===== config.mk =====
export PLATFORM = ihp-sg13g2
export DESIGN_NAME = angle_reduce
export DESIGN_NICKNAME = d
export VERILOG_FILES = /design/src/rtl/angle_reduce.sv
export SDC_FILE = /design/constraint.sdc
export NUM_CORES = 1
export LEC_CHECK = 0
export BUFFER_PORTS_ARGS = -buffer_cell sg13g2_buf_2
export CORE_UTILIZATION = 45
export CTS_CLUSTER_SIZE = 7
export DETAILED_ROUTE_END_ITERATION = 10
export PLACE_DENSITY = 0.62
export SYNTH_ARGS = -nofsm -noshare
export SYNTH_HDL_FRONTEND = slang
export SYNTH_SLANG_ARGS = --single-unit

===== constraint.sdc =====
create_clock -name clk -period 6.2 [get_ports clk]
set_input_delay 1.24 -clock clk [delete_from_list [all_inputs] [get_ports clk]]
set_output_delay 1.24 -clock clk [all_outputs]
set_load 0.01 [all_outputs]

===== src/rtl/angle_reduce.sv =====
// Reduces an unsigned degree angle modulo 360 by shift-subtract, then folds it
// into a first-quadrant angle plus quadrant code for the sine LUT.
module angle_reduce #(
    parameter int unsigned DATA_WIDTH = 32
) (
    input  logic                  clk,
    input  logic                  reset_n,
    input  logic                  start,
    input  logic [DATA_WIDTH-1:0] angle_in,
    output logic                  busy,
    output logic                  en_sine,
    output logic [1:0]            quadrant,
    output logic [DATA_WIDTH-1:0] angle_out
);

    localparam int unsigned K_MAX = DATA_WIDTH - 9;
    localparam int unsigned KW    = $clog2(K_MAX + 1);
    localparam int unsigned EW    = DATA_WIDTH + 1;

    typedef enum logic [1:0] {
        IDLE,
        REDUCE,
        FOLD
    } state_t;

    state_t                state, state_next;
    logic [DATA_WIDTH-1:0] r, r_next;
    logic [KW-1:0]         k, k_next;
    logic [1:0]            quad_next;
    logic [DATA_WIDTH-1:0] angle_next;
    logic                  en_next;
    logic                  busy_next;
    logic [EW-1:0]         modulus;
    logic [EW-1:0]         r_ext;

    // One extra bit so 360<<K_MAX never wraps.
    assign r_ext   = {1'b0, r};
    assign modulus = EW'(360) << k;

    // State and output registers
    always_ff @(posedge clk or negedge reset_n) begin
        if (!reset_n) begin
            state     <= IDLE;
            r         <= '0;
            k         <= '0;
            quadrant  <= 2'd0;
            angle_out <= '0;
            en_sine   <= 1'b0;
            busy      <= 1'b0;
        end else begin
            state     <= state_next;
            r         <= r_next;
            k         <= k_next;
            quadrant  <= quad_next;
            angle_out <= angle_next;
            en_sine   <= en_next;
            busy      <= busy_next;
        end
    end

    // Next-state and output logic
    always_comb begin
        state_next = state;
        r_next     = r;
        k_next     = k;
        quad_next  = quadrant;
        angle_next = angle_out;
        en_next    = 1'b0;

        case (state)
            IDLE: begin
                if (start) begin
                    r_next     = angle_in;
                    k_next     = KW'(K_MAX);
                    state_next = REDUCE;
                end
            end
            REDUCE: begin
                if (r_ext >= modulus) begin
                    r_next = DATA_WIDTH'(r_ext - modulus);
                end
                if (k == '0) begin
                    state_next = FOLD;
                end else begin
                    k_next = k - KW'(1);
                end
            end
            FOLD: begin
                // r is 0..359 here
                if (r <= DATA_WIDTH'(90)) begin
                    quad_next  = 2'd0;
                    angle_next = r;
                end else if (r <= DATA_WIDTH'(180)) begin
                    quad_next  = 2'd1;
                    angle_next = DATA_WIDTH'(180) - r;
                end else if (r <= DATA_WIDTH'(270)) begin
                    quad_next  = 2'd2;
                    angle_next = r - DATA_WIDTH'(180);
                end else begin
                    quad_next  = 2'd3;
                    angle_next = DATA_WIDTH'(360) - r;
                end
                en_next    = 1'b1;
                state_next = IDLE;
            end
            default: begin
                state_next = IDLE;
            end
        endcase

        busy_next = (state_next != IDLE);
    end

endmodule


===== ihp-sg13g2_excerpts/config.mk =====
# Some lines of ihp-sg13g2/config.mk
# The design's config.mk overrides what is set with ?=.
export DONT_USE_CELLS += \
sg13g2_lgcp_1 \
sg13g2_sighold \
sg13g2_slgcp_1 \
sg13g2_dfrbp_2
export MIN_ROUTING_LAYER    ?= Metal2
export MAX_ROUTING_LAYER    ?= Metal5

===== ihp-sg13g2_excerpts/tech.lef =====
# Some lines of ihp-sg13g2/lef/sg13g2_tech.lef
LAYER Metal2
  TYPE ROUTING ;
  DIRECTION VERTICAL ;
  PITCH 0.48 ;
  WIDTH 0.20 ;
END Metal2
LAYER Metal3
  TYPE ROUTING ;
  DIRECTION HORIZONTAL ;
  PITCH 0.42 ;
  WIDTH 0.20 ;
END Metal3
LAYER Metal4
  TYPE ROUTING ;
  DIRECTION VERTICAL ;
  PITCH 0.48 ;
  WIDTH 0.20 ;
END Metal4
LAYER Metal5
  TYPE ROUTING ;
  DIRECTION HORIZONTAL ;
  PITCH 0.42 ;
  WIDTH 0.20 ;
END Metal5
# Some lines of ihp-sg13g2/lef/sg13g2_stdcell.lef
SITE CoreSite
  CLASS CORE ;
  SIZE 0.48 BY 3.78 ;
END CoreSite

===== ihp-sg13g2_excerpts/setRC.tcl =====
# Some lines of ihp-sg13g2/setRC.tcl
# kohm/um and pF/um, for estimates until the routed wires are extracted.
set_layer_rc -layer Metal2 -resistance 2.53519E-03 -capacitance 1.69121E-04
set_layer_rc -layer Metal3 -resistance 1.54329E-03 -capacitance 1.82832E-04
set_layer_rc -layer Metal4 -resistance 6.31424E-04 -capacitance 1.66454E-04
set_layer_rc -layer Metal5 -resistance 6.84051E-04 -capacitance 8.57431E-05
set_wire_rc -signal -resistance 2.07259E-03 -capacitance 1.73072E-04
set_wire_rc -clock -resistance 2.48603E-03 -capacitance 1.44812E-04

===== ihp-sg13g2_excerpts/cells.lib =====
/* An excerpt, not the whole library; the values are those that the flow read. Cells: for some kinds
   of gate, the type with the most total area after synthesis (run 1). Some cells of the worst setup
   path after synthesis (run 1) are included. Delay tables are given for some arcs of that path, cut
   to the rows and columns near its slews and loads. Where several tables fit an arc's edges, the
   slowest sets its delay; tables that set no delay on this path are left out. The other tables are
   samples, cut to their first index points. Other cells, attributes and tables are omitted. */
/* ihp-sg13g2/lib/sg13g2_stdcell_typ_1p20V_25C.lib */
library (sg13g2_stdcell_typ_1p20V_25C) {
  delay_model : table_lookup;
  capacitive_load_unit (1,pf);
  leakage_power_unit : "1pW";
  time_unit : "1ns";
  voltage_unit : "1V";
  nom_temperature : 25;
  nom_voltage : 1.2;
  operating_conditions (sg13g2_stdcell_typ_1p20V_25C) {
    process : 1;
    temperature : 25;
    voltage : 1.2;
  }
  power_lut_template (POWER_7x7ds1) {
    variable_1 : input_transition_time;
    variable_2 : total_output_net_capacitance;
  }
  lu_table_template (TIMING_DELAY_7x7ds1) {
    variable_1 : input_net_transition;
    variable_2 : total_output_net_capacitance;
  }
  power_lut_template (passive_POWER_7x1ds1) {
    variable_1 : input_transition_time;
  }
  cell (sg13g2_a21oi_1) {
    area : 9.072;
    pin (Y) {
      direction : "output";
      function : "!((A1*A2)+B1)";
      max_capacitance : 0.3;
      timing () {
        related_pin : "B1";
        timing_sense : negative_unate;
        timing_type : combinational;
        when : "(A1 * !A2)";
        cell_rise (TIMING_DELAY_7x7ds1) {
          index_1 ("0.0186, 0.0966, 0.174");
          index_2 ("0.001, 0.0234, 0.039");
          values ( \
            "0.0442518, 0.177882, 0.26846", \
            "0.0714742, 0.213119, 0.303945", \
            "0.0880628, 0.246723, 0.338496" \
          );
        }
      }
    }
    pin (A1) {
      direction : "input";
      capacitance : 0.00301392;
    }
    pin (A2) {
      direction : "input";
      capacitance : 0.00304949;
    }
    pin (B1) {
      direction : "input";
      capacitance : 0.00287829;
    }
  }
  cell (sg13g2_a22oi_1) {
    area : 10.8486;
    cell_leakage_power : 138.865;
    pin (Y) {
      direction : "output";
      function : "!((A1*A2)+(B1*B2))";
      max_capacitance : 0.3;
    }
    pin (A1) {
      direction : "input";
      capacitance : 0.00310361;
    }
    pin (A2) {
      direction : "input";
      capacitance : 0.00309569;
    }
    pin (B1) {
      direction : "input";
      capacitance : 0.00303787;
    }
    pin (B2) {
      direction : "input";
      capacitance : 0.00301539;
    }
  }
  cell (sg13g2_buf_4) {
    area : 14.5152;
    pin (X) {
      direction : "output";
      function : "A";
      max_capacitance : 1.2;
      timing () {
        related_pin : "A";
        timing_sense : positive_unate;
        timing_type : combinational;
        cell_rise (TIMING_DELAY_7x7ds1) {
          index_1 ("0.0186, 0.0966");
          index_2 ("0.001, 0.0936");
          values ( \
            "0.0708627, 0.146472", \
            "0.112562, 0.189354" \
          );
        }
      }
    }
    pin (A) {
      direction : "input";
      capacitance : 0.00370215;
    }
  }
  cell (sg13g2_dfrbpq_1) {
    area : 48.9888;
    cell_leakage_power : 510.516;
    pin (Q) {
      direction : "output";
      function : "IQ";
      max_capacitance : 0.3;
    }
    pin (CLK) {
      direction : "input";
      capacitance : 0.00276968;
      internal_power () {
        rise_power (passive_POWER_7x1ds1) {
          index_1 ("0.0186, 0.0966, 0.174");
          values ( \
            "0.0110468, 0.0106605, 0.0106869" \
          );
        }
      }
    }
    pin (D) {
      direction : "input";
      capacitance : 0.00141962;
    }
    pin (RESET_B) {
      direction : "input";
      capacitance : 0.00508666;
    }
    ff (IQ,IQN) {
      clear : "RESET_B'";
      clocked_on : "CLK";
      next_state : "D";
    }
  }
  cell (sg13g2_nand2_1) {
    area : 7.2576;
    cell_leakage_power : 81.2456;
    pin (Y) {
      direction : "output";
      function : "!(A*B)";
      max_capacitance : 0.3;
    }
    pin (A) {
      direction : "input";
      capacitance : 0.00288593;
    }
    pin (B) {
      direction : "input";
      capacitance : 0.00297812;
    }
  }
  cell (sg13g2_nand4_1) {
    area : 10.8864;
    pin (Y) {
      direction : "output";
      function : "!(A*B*C*D)";
      max_capacitance : 0.3;
      timing () {
        related_pin : "C";
        timing_sense : negative_unate;
        timing_type : combinational;
        cell_fall (TIMING_DELAY_7x7ds1) {
          index_1 ("0.0186, 0.0966, 0.174");
          index_2 ("0.001, 0.0234");
          values ( \
            "0.0791897, 0.257114", \
            "0.10484, 0.287102", \
            "0.122763, 0.31317" \
          );
        }
      }
    }
    pin (A) {
      direction : "input";
      capacitance : 0.00287103;
    }
    pin (B) {
      direction : "input";
      capacitance : 0.00301034;
    }
    pin (C) {
      direction : "input";
      capacitance : 0.00302907;
    }
    pin (D) {
      direction : "input";
      capacitance : 0.00299934;
    }
  }
  cell (sg13g2_o21ai_1) {
    area : 9.072;
    cell_leakage_power : 126.64;
    pin (Y) {
      direction : "output";
      function : "!((A1+A2)*B1)";
      max_capacitance : 0.3;
      internal_power () {
        related_pin : "B1";
        rise_power (POWER_7x7ds1) {
          index_1 ("0.0186, 0.0966");
          index_2 ("0.001, 0.0234");
          values ( \
            "0.00172614, 0.00224959", \
            "0.00156982, 0.00200902" \
          );
        }
      }
    }
    pin (A1) {
      direction : "input";
      capacitance : 0.00337155;
    }
    pin (A2) {
      direction : "input";
      capacitance : 0.0033406;
    }
    pin (B1) {
      direction : "input";
      capacitance : 0.00320963;
    }
  }
  cell (sg13g2_or2_1) {
    area : 9.072;
    pin (X) {
      direction : "output";
      function : "(A+B)";
      max_capacitance : 0.3;
      timing () {
        related_pin : "B";
        timing_sense : positive_unate;
        timing_type : combinational;
        cell_fall (TIMING_DELAY_7x7ds1) {
          index_1 ("0.0186, 0.0966");
          index_2 ("0.001, 0.0234, 0.039");
          values ( \
            "0.0860163, 0.150795, 0.186651", \
            "0.117977, 0.183621, 0.219802" \
          );
        }
      }
    }
    pin (A) {
      direction : "input";
      capacitance : 0.00246875;
    }
    pin (B) {
      direction : "input";
      capacitance : 0.00229712;
    }
  }
  cell (sg13g2_xnor2_1) {
    area : 14.5152;
    cell_leakage_power : 194.767;
    pin (Y) {
      direction : "output";
      function : "!(A^B)";
      max_capacitance : 0.3;
    }
    pin (A) {
      direction : "input";
      capacitance : 0.00562179;
    }
    pin (B) {
      direction : "input";
      capacitance : 0.00508831;
    }
  }
}

==> Use of the excerpt's cells after synthesis (run 1) <==
{ "synth_cells_by_type": {"columns": ["cell_type", "count", "total_area_um2"], "rows": [
  ["dfrbpq_1", 75, 3674.2],
  ["o21ai_1", 144, 1306.4],
  ["nand2_1", 86, 624.2],
  ["xnor2_1", 43, 624.2],
  ["a22oi_1", 41, 444.8],
  ["a21oi_1", 48, 435.5],
  ["buf_4", 9, 130.6],
  ["nand4_1", 10, 108.9],
  ["or2_1", 11, 99.8],
  ["types not in the excerpt (25)", 384, 3685.0],
  ["all cells", 851, 11133.4]
]} }

==> Worst setup path after synthesis (run 1), arc by arc <==
Ideal clock, no wire load.
{ "synth_path_start": {"path_kind": "reg2reg", "launch_clock_arrival_ns": 0.0000} }
{ "synth_path_arcs": {"columns": ["cell_type", "pins", "edge_in_out", "input_slew_ns", "fanout", "load_cap_pF", "arc_delay_ns", "out_arrival_ns"], "rows": [
  ["dfrbpq_1", "CLK -> Q", "rise -> fall", 0.0000, 1, 0.0084, 0.1635, 0.1635],
  ["buf_8", "A -> X", "fall -> fall", 0.0358, 9, 0.0353, 0.0833, 0.2468],
  ["or2_1", "B -> X", "fall -> fall", 0.0292, 1, 0.0036, 0.0977, 0.3446],
  ["buf_4", "A -> X", "fall -> fall", 0.0298, 5, 0.0174, 0.0792, 0.4238],
  ["nor2_2", "A -> Y", "fall -> rise", 0.0287, 3, 0.0090, 0.0667, 0.4905],
  ["a21oi_1", "B1 -> Y", "rise -> fall", 0.0724, 1, 0.0026, 0.0422, 0.5326],
  ["buf_2", "A -> X", "fall -> fall", 0.0413, 9, 0.0292, 0.1096, 0.6423],
  ["xnor2_1", "B -> Y", "fall -> fall", 0.0569, 2, 0.0086, 0.1190, 0.7613],
  ["nor4_1", "C -> Y", "fall -> rise", 0.0724, 1, 0.0031, 0.1397, 0.9010],
  ["nand4_1", "C -> Y", "rise -> fall", 0.1192, 1, 0.0028, 0.1247, 1.0258],
  ["a221oi_1", "C1 -> Y", "fall -> rise", 0.0766, 1, 0.0027, 0.0946, 1.1204],
  ["buf_2", "A -> X", "rise -> rise", 0.1042, 5, 0.0177, 0.1218, 1.2422],
  ["nor3_1", "A -> Y", "rise -> fall", 0.0502, 2, 0.0084, 0.0594, 1.3016],
  ["or4_1", "A -> X", "fall -> fall", 0.0686, 3, 0.0107, 0.2407, 1.5423],
  ["a21oi_1", "B1 -> Y", "fall -> rise", 0.0666, 1, 0.0025, 0.0703, 1.6126],
  ["or3_1", "C -> X", "rise -> rise", 0.0559, 2, 0.0062, 0.0891, 1.7016],
  ["a22oi_1", "B1 -> Y", "rise -> fall", 0.0383, 2, 0.0082, 0.0768, 1.7784],
  ["o21ai_1", "A2 -> Y", "fall -> rise", 0.0854, 2, 0.0081, 0.1352, 1.9136],
  ["a21o_1", "A2 -> X", "rise -> rise", 0.1222, 1, 0.0087, 0.1505, 2.0641],
  ["buf_8", "A -> X", "rise -> rise", 0.0515, 4, 0.0203, 0.0794, 2.1435],
  ["buf_4", "A -> X", "rise -> rise", 0.0252, 10, 0.0330, 0.1005, 2.2440],
  ["o21ai_1", "B1 -> Y", "rise -> fall", 0.0497, 1, 0.0029, 0.0475, 2.2915],
  ["a22oi_1", "B1 -> Y", "fall -> rise", 0.0520, 1, 0.0014, 0.0726, 2.3640]
]} }
{ "synth_capture": {"t_arrival_ns": 2.3640, "t_required_ns": 6.0711, "slack_ns": 3.7071} }

==> results.ini, run 1 <==
[final_layout]
multiInputGateArea_um2 = 6430
num-fill-cells = 1482
antennaDiodeCount = 0
final-seq-area_um2 = 3670
drive_gt1_share_pct = 10.7
final_cell_mix = 144 x o21ai_1, 86 x nand2_1, 78 x buf_1
final_cells = 943
areaGrowthSynthToFinish_pct = 10.8
final_common_cell = o21ai_1
nets = 975

[logic_synthesis]
synth_nets = 886
synth.distinct_cells = 34
synth_area_um2 = 11100
seq_area_frac_synth_pct = 33.0
synth_ff_type = dfrbpq_1
yosys_register_bits = 75
syn_avg_cell_area_um2 = 13.1
syn-instance-count = 851
yosysWarnings = 1

[die]
nWellTaps = 0
core_um2 = 24300
die_w_um = 192
die_area_um2 = 37000
pin_count = 71
placementRows = 41
start_util_pct = 45.8
die_h_um = 192

[hold_path]
hp-start = angle_out[2]
hold_path_end = angle_out[2]
hp-class = flop to flop
holdPathStages = 2

[pwr]
p_per_area_nw_per_um2 = 264
p_int_mw = 1.95
p_comb_share_pct = 49.0
power_frac_seq_pct = 33.7
clockPowerShare_pct = 17.2
leakagePower_nw = 808
power.switching_mw = 1.30
switching_share_pct = 39.9
ir_drop_v = 0.00601
power_mw = 3.25

[critical_path]
start_kind = flop
required_ps = 6370
r2r_end = r[15]
endpoint_kind = flop
criticalPathCategory = flop to flop
cp_max_fo = 8
r2r_slack_ps = 2110
rr_startpoint = k[0]
ff2ff_path_depth = 23
critPathArrivalTime_ps = 4260

[cts]
clk_path_buf_depth = 2
postCtsSetupRepairBufs = 0
cts_buffers = 17
path_clk_slew_ps = 30
clk_root_buffer_cell = buf_8
cts-resized-gates = 0
cts_sinks = 75
ctsHoldBuffers = 0
cts_tree = built
clock_latency_ps = 300
htree_levels = 4

[global_route]
antenna_found_initial = 0
overflow = 0
grt_usage_pct = 9.24
grt_pass1_vias = 6210
grt_pass1_wl_um = 40100
grt_start_max_net_pins = 17

[sta]
worst_hold_slack_ps = 278
worstMarginPinSlew_ps = 699
slew_headroom_pct = 72.1
fin_crit_ps = 4090
timing.final.max_slew_violations = 0
period_share_pct = 65.9
skew_ps = 4.03
setup_viol = 0
fin_tns_setup_ps = 0
fmaxAchievable_mhz = 245
hold_viol = 0
drv_fanout = 1
grt_setup_unrepaired = no

[placed_design]
dp_hpwl_um = 20000
dpl.cell_count = 921
gp_congestion = 0.477
io_buffers = 70

[outcome]
status = complete, but fails checks
failed_checks = fanout limit

[drt]
wl_metal4_um = 1140
drt_pass1_iterations = 5
wirelength_um = 24900
route.metal3.wl_um = 11100
route.layer.metal2.wl_um = 12600
drc = 0
dr.first_iter.drc_count = 446
viasPerCell = 6.80
postRouteAntennaNets = 0
avgRoutedWirePerCell_um = 26.4
routed-via-count = 6408

[flow_run]
maxCapViolCount = 0

-- logic make-up (layout without fill, tap and decap cells) --
family | count (synthesis) | count (layout) | synth area share (%)
compound gates | 260 | 260 | 22.9
xor+xnor | 54 | 54 | 7.04
flops | 75 | 75 | 33.0
buf+inv | 124 | 216 | 9.26
mux | 13 | 13 | 2.13
simple gates | 325 | 325 | 25.6
-- stage by stage --
stage | setup WS (ps) | utilization, % | cell area [um2]
floorplan | 3710 | - | 11100
global placement | 2400 | 47.5 | 11600
detailed placement | 2210 | 47.5 | 11600
CTS | 2180 | 50.7 | 12300
global route | 1760 | 50.7 | 12300
finish | 2110 | 50.7 | 12300
-- metal layers --
layer	track usage, %	part of all wire, %
Metal2	23.0	51
Metal3	14.7	45
Metal4	0.108	4.6
Metal5	0	0.088
-- worst max-delay path: stages (launching register included) --
cell and delay, ps:
dfrbpq_1 260, buf_1 180, buf_1 160, buf_1 160, nor2b_2 170, xnor2_1 170
buf_1 160, a22oi_1 110, a21oi_2 100, nor4_1 130, nand4_1 160, a221oi_1 310
nor3_1 170, or4_1 270, a21oi_1 90, or3_1 110, a22oi_1 90, o21ai_1 150
a21o_1 230, buf_1 210, buf_1 180, buf_1 190, o21ai_1 80, a22oi_1 90
-- flip-flops by register name, summed over array words and instances (netlist names) --
| name | flops |
|---|---|
| state | 2 |
| busy | 1 |
| k | 5 |
| angle_out | 32 |
| r | 32 |
| en_sine | 1 |
| quadrant | 2 |
-- synth_stat cells (4+ instances only) --
cell type / instances / area share (%)
a21oi_1: 48 / 3.9
nand2_1: 86 / 5.6
dfrbpq_1: 75 / 33
a22oi_1: 41 / 4.0
nor2_2: 4 / 0.39
buf_2: 10 / 0.81
buf_8: 8 / 1.7
or3_1: 4 / 0.46
a21o_1: 14 / 1.6
xor2_1: 11 / 1.4
nand3_1: 50 / 4.1
nor3_1: 29 / 2.4
nor4_1: 11 / 1.1
xnor2_1: 43 / 5.6
nand4_1: 10 / 0.98
a221oi_1: 11 / 1.4
or2_1: 11 / 0.90
and2_1: 15 / 1.2
buf_4: 9 / 1.2
nor2_1: 50 / 3.3
inv_1: 46 / 2.2
nand2b_1: 26 / 2.1
nor2b_1: 14 / 1.1
mux2_1: 12 / 2.0
buf_1: 51 / 3.3
o21ai_1: 144 / 12
-- cell type report --
| class | instances | share of cell area, % |
|---|---|---|
| clock inverter | 5 | 0.221 |
| timing repair buffer | 148 | 9.74 |
| inverter | 46 | 2.03 |
| clock buffer | 17 | 6.08 |
| multi-input combinational | 652 | 52.1 |
| sequential | 75 | 29.8 |
-- worst max-delay path by stage --
| stage | cells past startpoint | slack, ps | to | startpoint |
|---|---|---|---|---|
| 2_1_floorplan | 22 | 3710 | r[20] | k[0] |
| 3_3_place_gp | 23 | 2400 | r[14] | k[0] |
| 3_5_place_dp | 23 | 2210 | r[15] | k[0] |
| 4_1_cts | 23 | 2180 | r[15] | k[0] |
| 5_1_grt | 23 | 1760 | r[15] | k[0] |
| 6_report | 23 | 2110 | r[15] | k[0] |
-- power by group through the flow --
stage	Sequential (mW)	Combinational (mW)	Clock (mW)
CTS	1.10	1.58	0.571
global route	1.13	1.77	0.591
floorplan	1.03	1.32	0
global placement	1.10	1.53	0
finish	1.10	1.60	0.560
detailed placement	1.10	1.57	0
Note: power is estimated with default switching activity, not from simulation.
==> run 2, diff against run 1 <==
==> constraint.sdc (replaced) <==
create_clock -name clk -period 4.2 [get_ports clk]
set_input_delay 0.84 -clock clk [delete_from_list [all_inputs] [get_ports clk]]
set_output_delay 0.84 -clock clk [all_outputs]
set_load 0.01 [all_outputs]
==> run 2 against run 1 <==
Net effect:
- the flow still finishes with violations (fanout limit)
- via count decreased by 1.2%
- final cell count increased by 0.21%
- worst setup slack got worse by 1700 ps
- total power increased by 48%
- die area unchanged
- wire length increased by 0.41%
- clock skew increased by 3.1 ps
- critical path type unchanged
- largest power group unchanged
==> results.ini, run 2 (synthesis results as in run 1) <==
[drt]
wirelength_um = 25000  ; was 24,900 um
drt_pass1_iterations = 4  ; was 5
viasPerCell = 6.70  ; was 6.80
postRouteAntennaNets = 0  ; unchanged
dr.first_iter.drc_count = 470  ; was 446
drc = 0  ; unchanged
avgRoutedWirePerCell_um = 26.4  ; about the same
routed-via-count = 6328  ; was 6,408

[cts]
postCtsSetupRepairBufs = 0  ; unchanged
cts_tree = built  ; unchanged
ctsHoldBuffers = 0  ; unchanged
cts_sinks = 75  ; unchanged
path_clk_slew_ps = 30  ; about the same
clk_root_buffer_cell = buf_8  ; unchanged
clk_path_buf_depth = 2  ; unchanged
cts-resized-gates = 0  ; unchanged
cts_buffers = 17  ; unchanged
clock_latency_ps = 300  ; about the same
htree_levels = 4  ; unchanged

[outcome]
failed_checks = fanout limit  ; unchanged
status = complete, but fails checks  ; unchanged

[pwr]
power_mw = 4.80  ; was 3.25 mW
p_per_area_nw_per_um2 = 389  ; was 264 nW/um2
ir_drop_v = 0.00432  ; was 0.00601 V
leakagePower_nw = 806  ; was 808 nW

[final_layout]
antennaDiodeCount = 0  ; unchanged
reg_top3 = angle_out x32, r x32, k x5  ; unchanged
final_common_cell = o21ai_1  ; unchanged
final_cell_mix = 144 x o21ai_1, 86 x nand2_1, 80 x buf_1  ; was 144 x o21ai_1, 86 x nand2_1, 78 x buf_1
drive_gt1_share_pct = 10.7  ; about the same
areaGrowthSynthToFinish_pct = 10.9  ; was 10.8%
final_cells = 945  ; was 943
nets = 977  ; was 975
num-fill-cells = 1487  ; was 1,482

[sta]
period_share_pct = 89.4  ; was 65.9%
setup_viol = 0  ; unchanged
skew_ps = 7.09  ; was 4.03 ps
drv_fanout = 1  ; unchanged
fin_tns_setup_ps = 0  ; unchanged
grt_setup_unrepaired = no  ; unchanged
fmaxAchievable_mhz = 266  ; was 245 MHz
worstMarginPinSlew_ps = 510  ; was 699 ps
slew_headroom_pct = 79.7  ; was 72.1%
fin_crit_ps = 3760  ; was 4090 ps
timing.final.max_slew_violations = 0  ; unchanged
hold_viol = 0  ; unchanged

[critical_path]
required_ps = 4380  ; was 6370 ps
start_kind = flop  ; unchanged
endpoint_kind = flop  ; unchanged
cp_max_fo = 8  ; unchanged
criticalPathCategory = flop to flop  ; unchanged
ff2ff_path_depth = 21  ; was 23
critPathArrivalTime_ps = 3930  ; was 4260 ps

[die]
start_util_pct = 45.8  ; unchanged
die_area_um2 = 37000  ; unchanged
core_um2 = 24300  ; unchanged
die_w_um = 192  ; unchanged
pin_count = 71  ; unchanged
nWellTaps = 0  ; unchanged
placementRows = 41  ; unchanged
die_h_um = 192  ; unchanged

[hold_path]
hp-class = flop to flop  ; unchanged
holdPathStages = 2  ; unchanged

[placed_design]
dpl.cell_count = 923  ; was 921
dp_hpwl_um = 19900  ; was 20,000 um
gp_congestion = 0.474  ; was 0.477
io_buffers = 70  ; unchanged

[global_route]
overflow = 0  ; unchanged
antenna_found_initial = 0  ; unchanged
grt_pass1_wl_um = 39300  ; was 40,100 um
grt_usage_pct = 9.13  ; was 9.24%
grt_pass1_vias = 6144  ; was 6,210
grt_start_max_net_pins = 17  ; unchanged

[flow_run]
maxCapViolCount = 0  ; unchanged

-- run 2: cell types whose count changed in the layout (fill, tap and decap cells not counted) --
cell   delta
buf_1     +2
-- run 2: layout make-up --
class / instances / area (um2) / share of cell area (%)
multi-input cells: 652 / 6430 / 52.1
clock inverters: 5 / 27.2 / 0.220
inverters: 46 / 250 / 2.03
flip-flops and latches: 75 / 3670 / 29.8
repair buffers: 150 / 1220 / 9.85
clock buffers: 17 / 749 / 6.07
-- run 2: worst max-delay path: stages, from the launching register on --
cell      delay, ps
dfrbpq_1        270
buf_1           190
buf_1           160
nor2b_2         180
xnor2_1         170
buf_1           170
a22oi_1         120
a21oi_2          90
nor4_1          120
nand4_1         140
a221oi_1        320
nor3_1          170
nor4_2          210
a221oi_1        100
nor3_1          140
a22oi_1         110
o21ai_1         160
a21o_1          210
buf_1           220
buf_1           200
o21ai_1          80
a22oi_1          90
-- run 2: worst paths after layout --
path | startpoint | to | slack [ps]
setup / recovery | k[0] | r[13] | 440
hold / removal | angle_out[3] | angle_out[3] | 280
setup reg to reg | k[0] | r[13] | 440
hold reg to reg | angle_out[3] | angle_out[3] | 280
max in group asynchronous | reset_n | k[2] | 2650
min in group asynchronous | reset_n | angle_out[16] | 800
-- run 2: metal layers --
layer	track usage [%]	part of all wire [%]	vias up	routed length, um
Metal3	14.3	44	217	11100
Metal1	-	-	3201	-
Metal5	0	0	-	0
Metal4	0.350	4.0	0	1000
Metal2	22.7	52	2910	12900
-- run 2: report_power, final --
part           internal, mW  switching, mW
logic                 0.903           1.45
clock network         0.574          0.250
registers              1.41          0.210
-- run 2: through the flow --
stage	worst slack (ps)	hold WS [ps]	cell area, um2	utilization (%)
floorplan	1710	272	11100	-
CTS	468	283	12300	50.8
finish	443	280	12300	50.8
global placement	716	271	11600	47.6
global route	123	298	12300	50.8
detailed placement	521	275	11600	47.6
==> run 3, diff against run 2 <==
--- a/config.mk
+++ b/config.mk
@@ -9,7 +9,7 @@
 export CORE_UTILIZATION = 45
 export CTS_CLUSTER_SIZE = 7
 export DETAILED_ROUTE_END_ITERATION = 10
-export PLACE_DENSITY = 0.62
+export PLACE_DENSITY = 0.64
 export SYNTH_ARGS = -nofsm -noshare
 export SYNTH_HDL_FRONTEND = slang
 export SYNTH_SLANG_ARGS = --single-unit
==> constraint.sdc (replaced) <==
create_clock -name clk -period 3.1 [get_ports clk]
set_input_delay 0.62 -clock clk [delete_from_list [all_inputs] [get_ports clk]]
set_output_delay 0.62 -clock clk [all_outputs]
set_load 0.01 [all_outputs]
==> run 3 against run 2 <==
Net effect:
- the run still ends with fanout limit unresolved
- hold slack worse by 0.84 ps
- combinational power up 55%
- register-to-register slack worse by 250 ps
- global-route usage up 0.22 points
- largest power group unchanged
- final cell count up 6.3%
- total power up 45%
- wire length up 0.97%
- clock skew down 0.78 ps
- highest routed layer is now Metal5
- clock-buffer cell count unchanged
- via count up 2.9%
- core utilization up 2.9 points
- sequential cell count unchanged
==> results.ini, run 3 (synthesis results as in run 1) <==
[outcome]
status = complete, but fails checks  ; unchanged
failed_checks = fanout limit  ; unchanged

[cts]
clk_path_buf_depth = 2  ; unchanged
cts_tree = built  ; unchanged
cts_sinks = 75  ; unchanged
clock_latency_ps = 300  ; about the same
htree_levels = 4  ; unchanged
ctsHoldBuffers = 0  ; unchanged
path_clk_slew_ps = 30  ; about the same
cts_buffers = 17  ; unchanged
clk_root_buffer_cell = buf_8  ; unchanged

[final_layout]
nets = 1037  ; was 977
antennaDiodeCount = 0  ; unchanged
final_common_cell = o21ai_1  ; unchanged
post-route-util_pct = 53.7  ; was 50.8%
final-seq-area_um2 = 3680  ; was 3670 um2
areaGrowthSynthToFinish_pct = 17.2  ; was 10.9%
num-fill-cells = 1473  ; was 1,487
final_area_um2 = 13100  ; was 12,300 um2
final_cell_mix = 144 x o21ai_1, 111 x buf_1, 88 x buf_2  ; was 144 x o21ai_1, 86 x nand2_1, 80 x buf_1
multiInputGateArea_um2 = 6490  ; was 6430 um2
final_cells = 1005  ; was 945
drive_gt1_share_pct = 14.7  ; was 10.7%
reg_top3 = angle_out x32, r x32, k x5  ; unchanged

[critical_path]
r2r_end = r[20]  ; was r[13]
crit_chain = buf_8 -> xor2_1 -> o21ai_1 -> xnor2_1 -> o21ai_1 -> a22oi_1 -> a221oi_1 -> nor3_2 -> nor4_2 -> a221oi_1 -> nor3_1 -> a22oi_1 -> o21ai_1 -> a21o_1 -> buf_8 -> buf_8 -> buf_8 -> o21ai_1 -> a22oi_1  ; was buf_1 -> buf_1 -> nor2b_2 -> xnor2_1 -> buf_1 -> a22oi_1 -> a21oi_2 -> nor4_1 -> nand4_1 -> a221oi_1 -> nor3_1 -> nor4_2 -> a221oi_1 -> nor3_1 -> a22oi_1 -> o21ai_1 -> a21o_1 -> buf_1 -> buf_1 -> o21ai_1 -> a22oi_1
criticalPathCategory = flop to flop  ; unchanged
critical_path.startpoint = k[0]  ; unchanged
max_stage_delay_ps = 390  ; was 320 ps
critPathArrivalTime_ps = 3080  ; was 3930 ps
cp_max_fo = 8  ; unchanged
endpoint_kind = flop  ; unchanged
r2r_slack_ps = 200  ; was 440 ps
slowest_stage = a221oi_1  ; unchanged
rr_startpoint = k[0]  ; unchanged
required_ps = 3270  ; was 4380 ps
start_kind = flop  ; unchanged
ff2ff_path_depth = 19  ; was 21

[global_route]
grt_start_max_net_pins = 17  ; unchanged
antenna_found_initial = 0  ; unchanged
overflow = 0  ; unchanged
grt_usage_pct = 9.35  ; was 9.13%
grt_pass1_wl_um = 40400  ; was 39,300 um
grt_pass1_vias = 6384  ; was 6,144

[hold_path]
hold_path_end = angle_out[10]  ; was angle_out[3]
holdPathStages = 2  ; unchanged
hp-class = flop to flop  ; unchanged
hp-start = angle_out[10]  ; was angle_out[3]

[drt]
wirelength_um = 25200  ; was 25,000 um
viasPerCell = 6.48  ; was 6.70
drc = 0  ; unchanged
dr.first_iter.drc_count = 413  ; was 470
routed-via-count = 6511  ; was 6,328
drt_pass1_iterations = 5  ; was 4
avgRoutedWirePerCell_um = 25.1  ; was 26.4 um
postRouteAntennaNets = 0  ; unchanged

[die]
nWellTaps = 0  ; unchanged
placementRows = 41  ; unchanged
core_um2 = 24300  ; unchanged
start_util_pct = 45.8  ; unchanged
die_w_um = 192  ; unchanged
die_area_um2 = 37000  ; unchanged
die_h_um = 192  ; unchanged
pin_count = 71  ; unchanged

[pwr]
leakagePower_nw = 767  ; was 806 nW
p_per_area_nw_per_um2 = 533  ; was 389 nW/um2
power_mw = 6.96  ; was 4.80 mW
ir_drop_v = 0.0228  ; was 0.00432 V

[sta]
worstMarginPinSlew_ps = 563  ; was 510 ps
fmaxAchievable_mhz = 344  ; was 266 MHz
fin_crit_ps = 2900  ; was 3760 ps
slew_headroom_pct = 77.5  ; was 79.7%
period_share_pct = 93.7  ; was 89.4%
skew_ps = 6.31  ; was 7.09 ps
hold_viol = 0  ; unchanged
drv_fanout = 1  ; unchanged
setup_viol = 0  ; unchanged
timing.final.max_slew_violations = 0  ; unchanged

[flow_run]
maxCapViolCount = 0  ; unchanged

[placed_design]
io_buffers = 70  ; unchanged
dpl.cell_count = 955  ; was 923
place_area_um2 = 11900  ; was 11,600 um2
gp_congestion = 0.472  ; was 0.474
dp_hpwl_um = 19700  ; was 19,900 um

==> run 3: changes by cell type in the layout (fill, tap and decap cells not counted), sizes merged <==
| cell | change |
|---|---|
| buf | +60 |
==> run 3: cell type report <==
class,count,area share [%]
clock inverters,5,0.209
inverters,46,1.96
flip-flops and latches,75,28.2
repair buffers,210,14.1
clock buffers,17,5.74
multi-input cells,652,49.7
==> run 3: worst max-delay path, delay by kind of cell, from the launching register on <==
family                    cells  cell delay [ps]
AOI/OAI and AO/OA            10             1470
and+or+nand+nor               3              430
buffers and inverters         4              340
xor gates and xnor gates      2              290
DFF                           1              240
==> run 3: how the worst max path moves through the flow <==
stage                       end  cells after the start
after floorplan           r[20]                     22
after global placement    r[31]                     20
after detailed placement  r[22]                     20
after CTS                 r[22]                     21
after global routing      r[10]                     27
final                     r[20]                     19
==> run 3: stage by stage <==
stage          setup slack, ps  TNS, ps  hold WS [ps]
6_report                   196        0           279
3_5_place_dp             -34.6    -72.4           275
3_3_place_gp               139        0           271
2_1_floorplan              607        0           272
4_1_cts                  0.564        0           283
5_1_grt                  -19.9    -29.2           299
==> run 3: per-layer routing <==
layer   global-route usage [%]  vias up  wire (um)  part of all wire (%)
Metal4                   0.338        2       1260                   5.0
Metal1                       -     3321          -                     -
Metal3                    15.1      221      11400                    45
Metal5                       0        -          7                 0.028
Metal2                    22.7     2967      12600                    50
==> run 3: repair_timing <==
item | in CTS | in global routing
resized for setup | 8 | 31
endpoints found under the setup margin | 5 | 29
gates cloned | 0 | 0
setup buffers | 17 | 15
pin swaps | 4 | 22
==> run 3: power by group <==
| part | total, mW | internal, mW | switching [mW] |
|---|---|---|---|
| Clock | 1.12 | 0.777 | 0.339 |
| Combinational | 3.64 | 1.57 | 2.07 |
| Sequential | 2.20 | 1.92 | 0.283 |
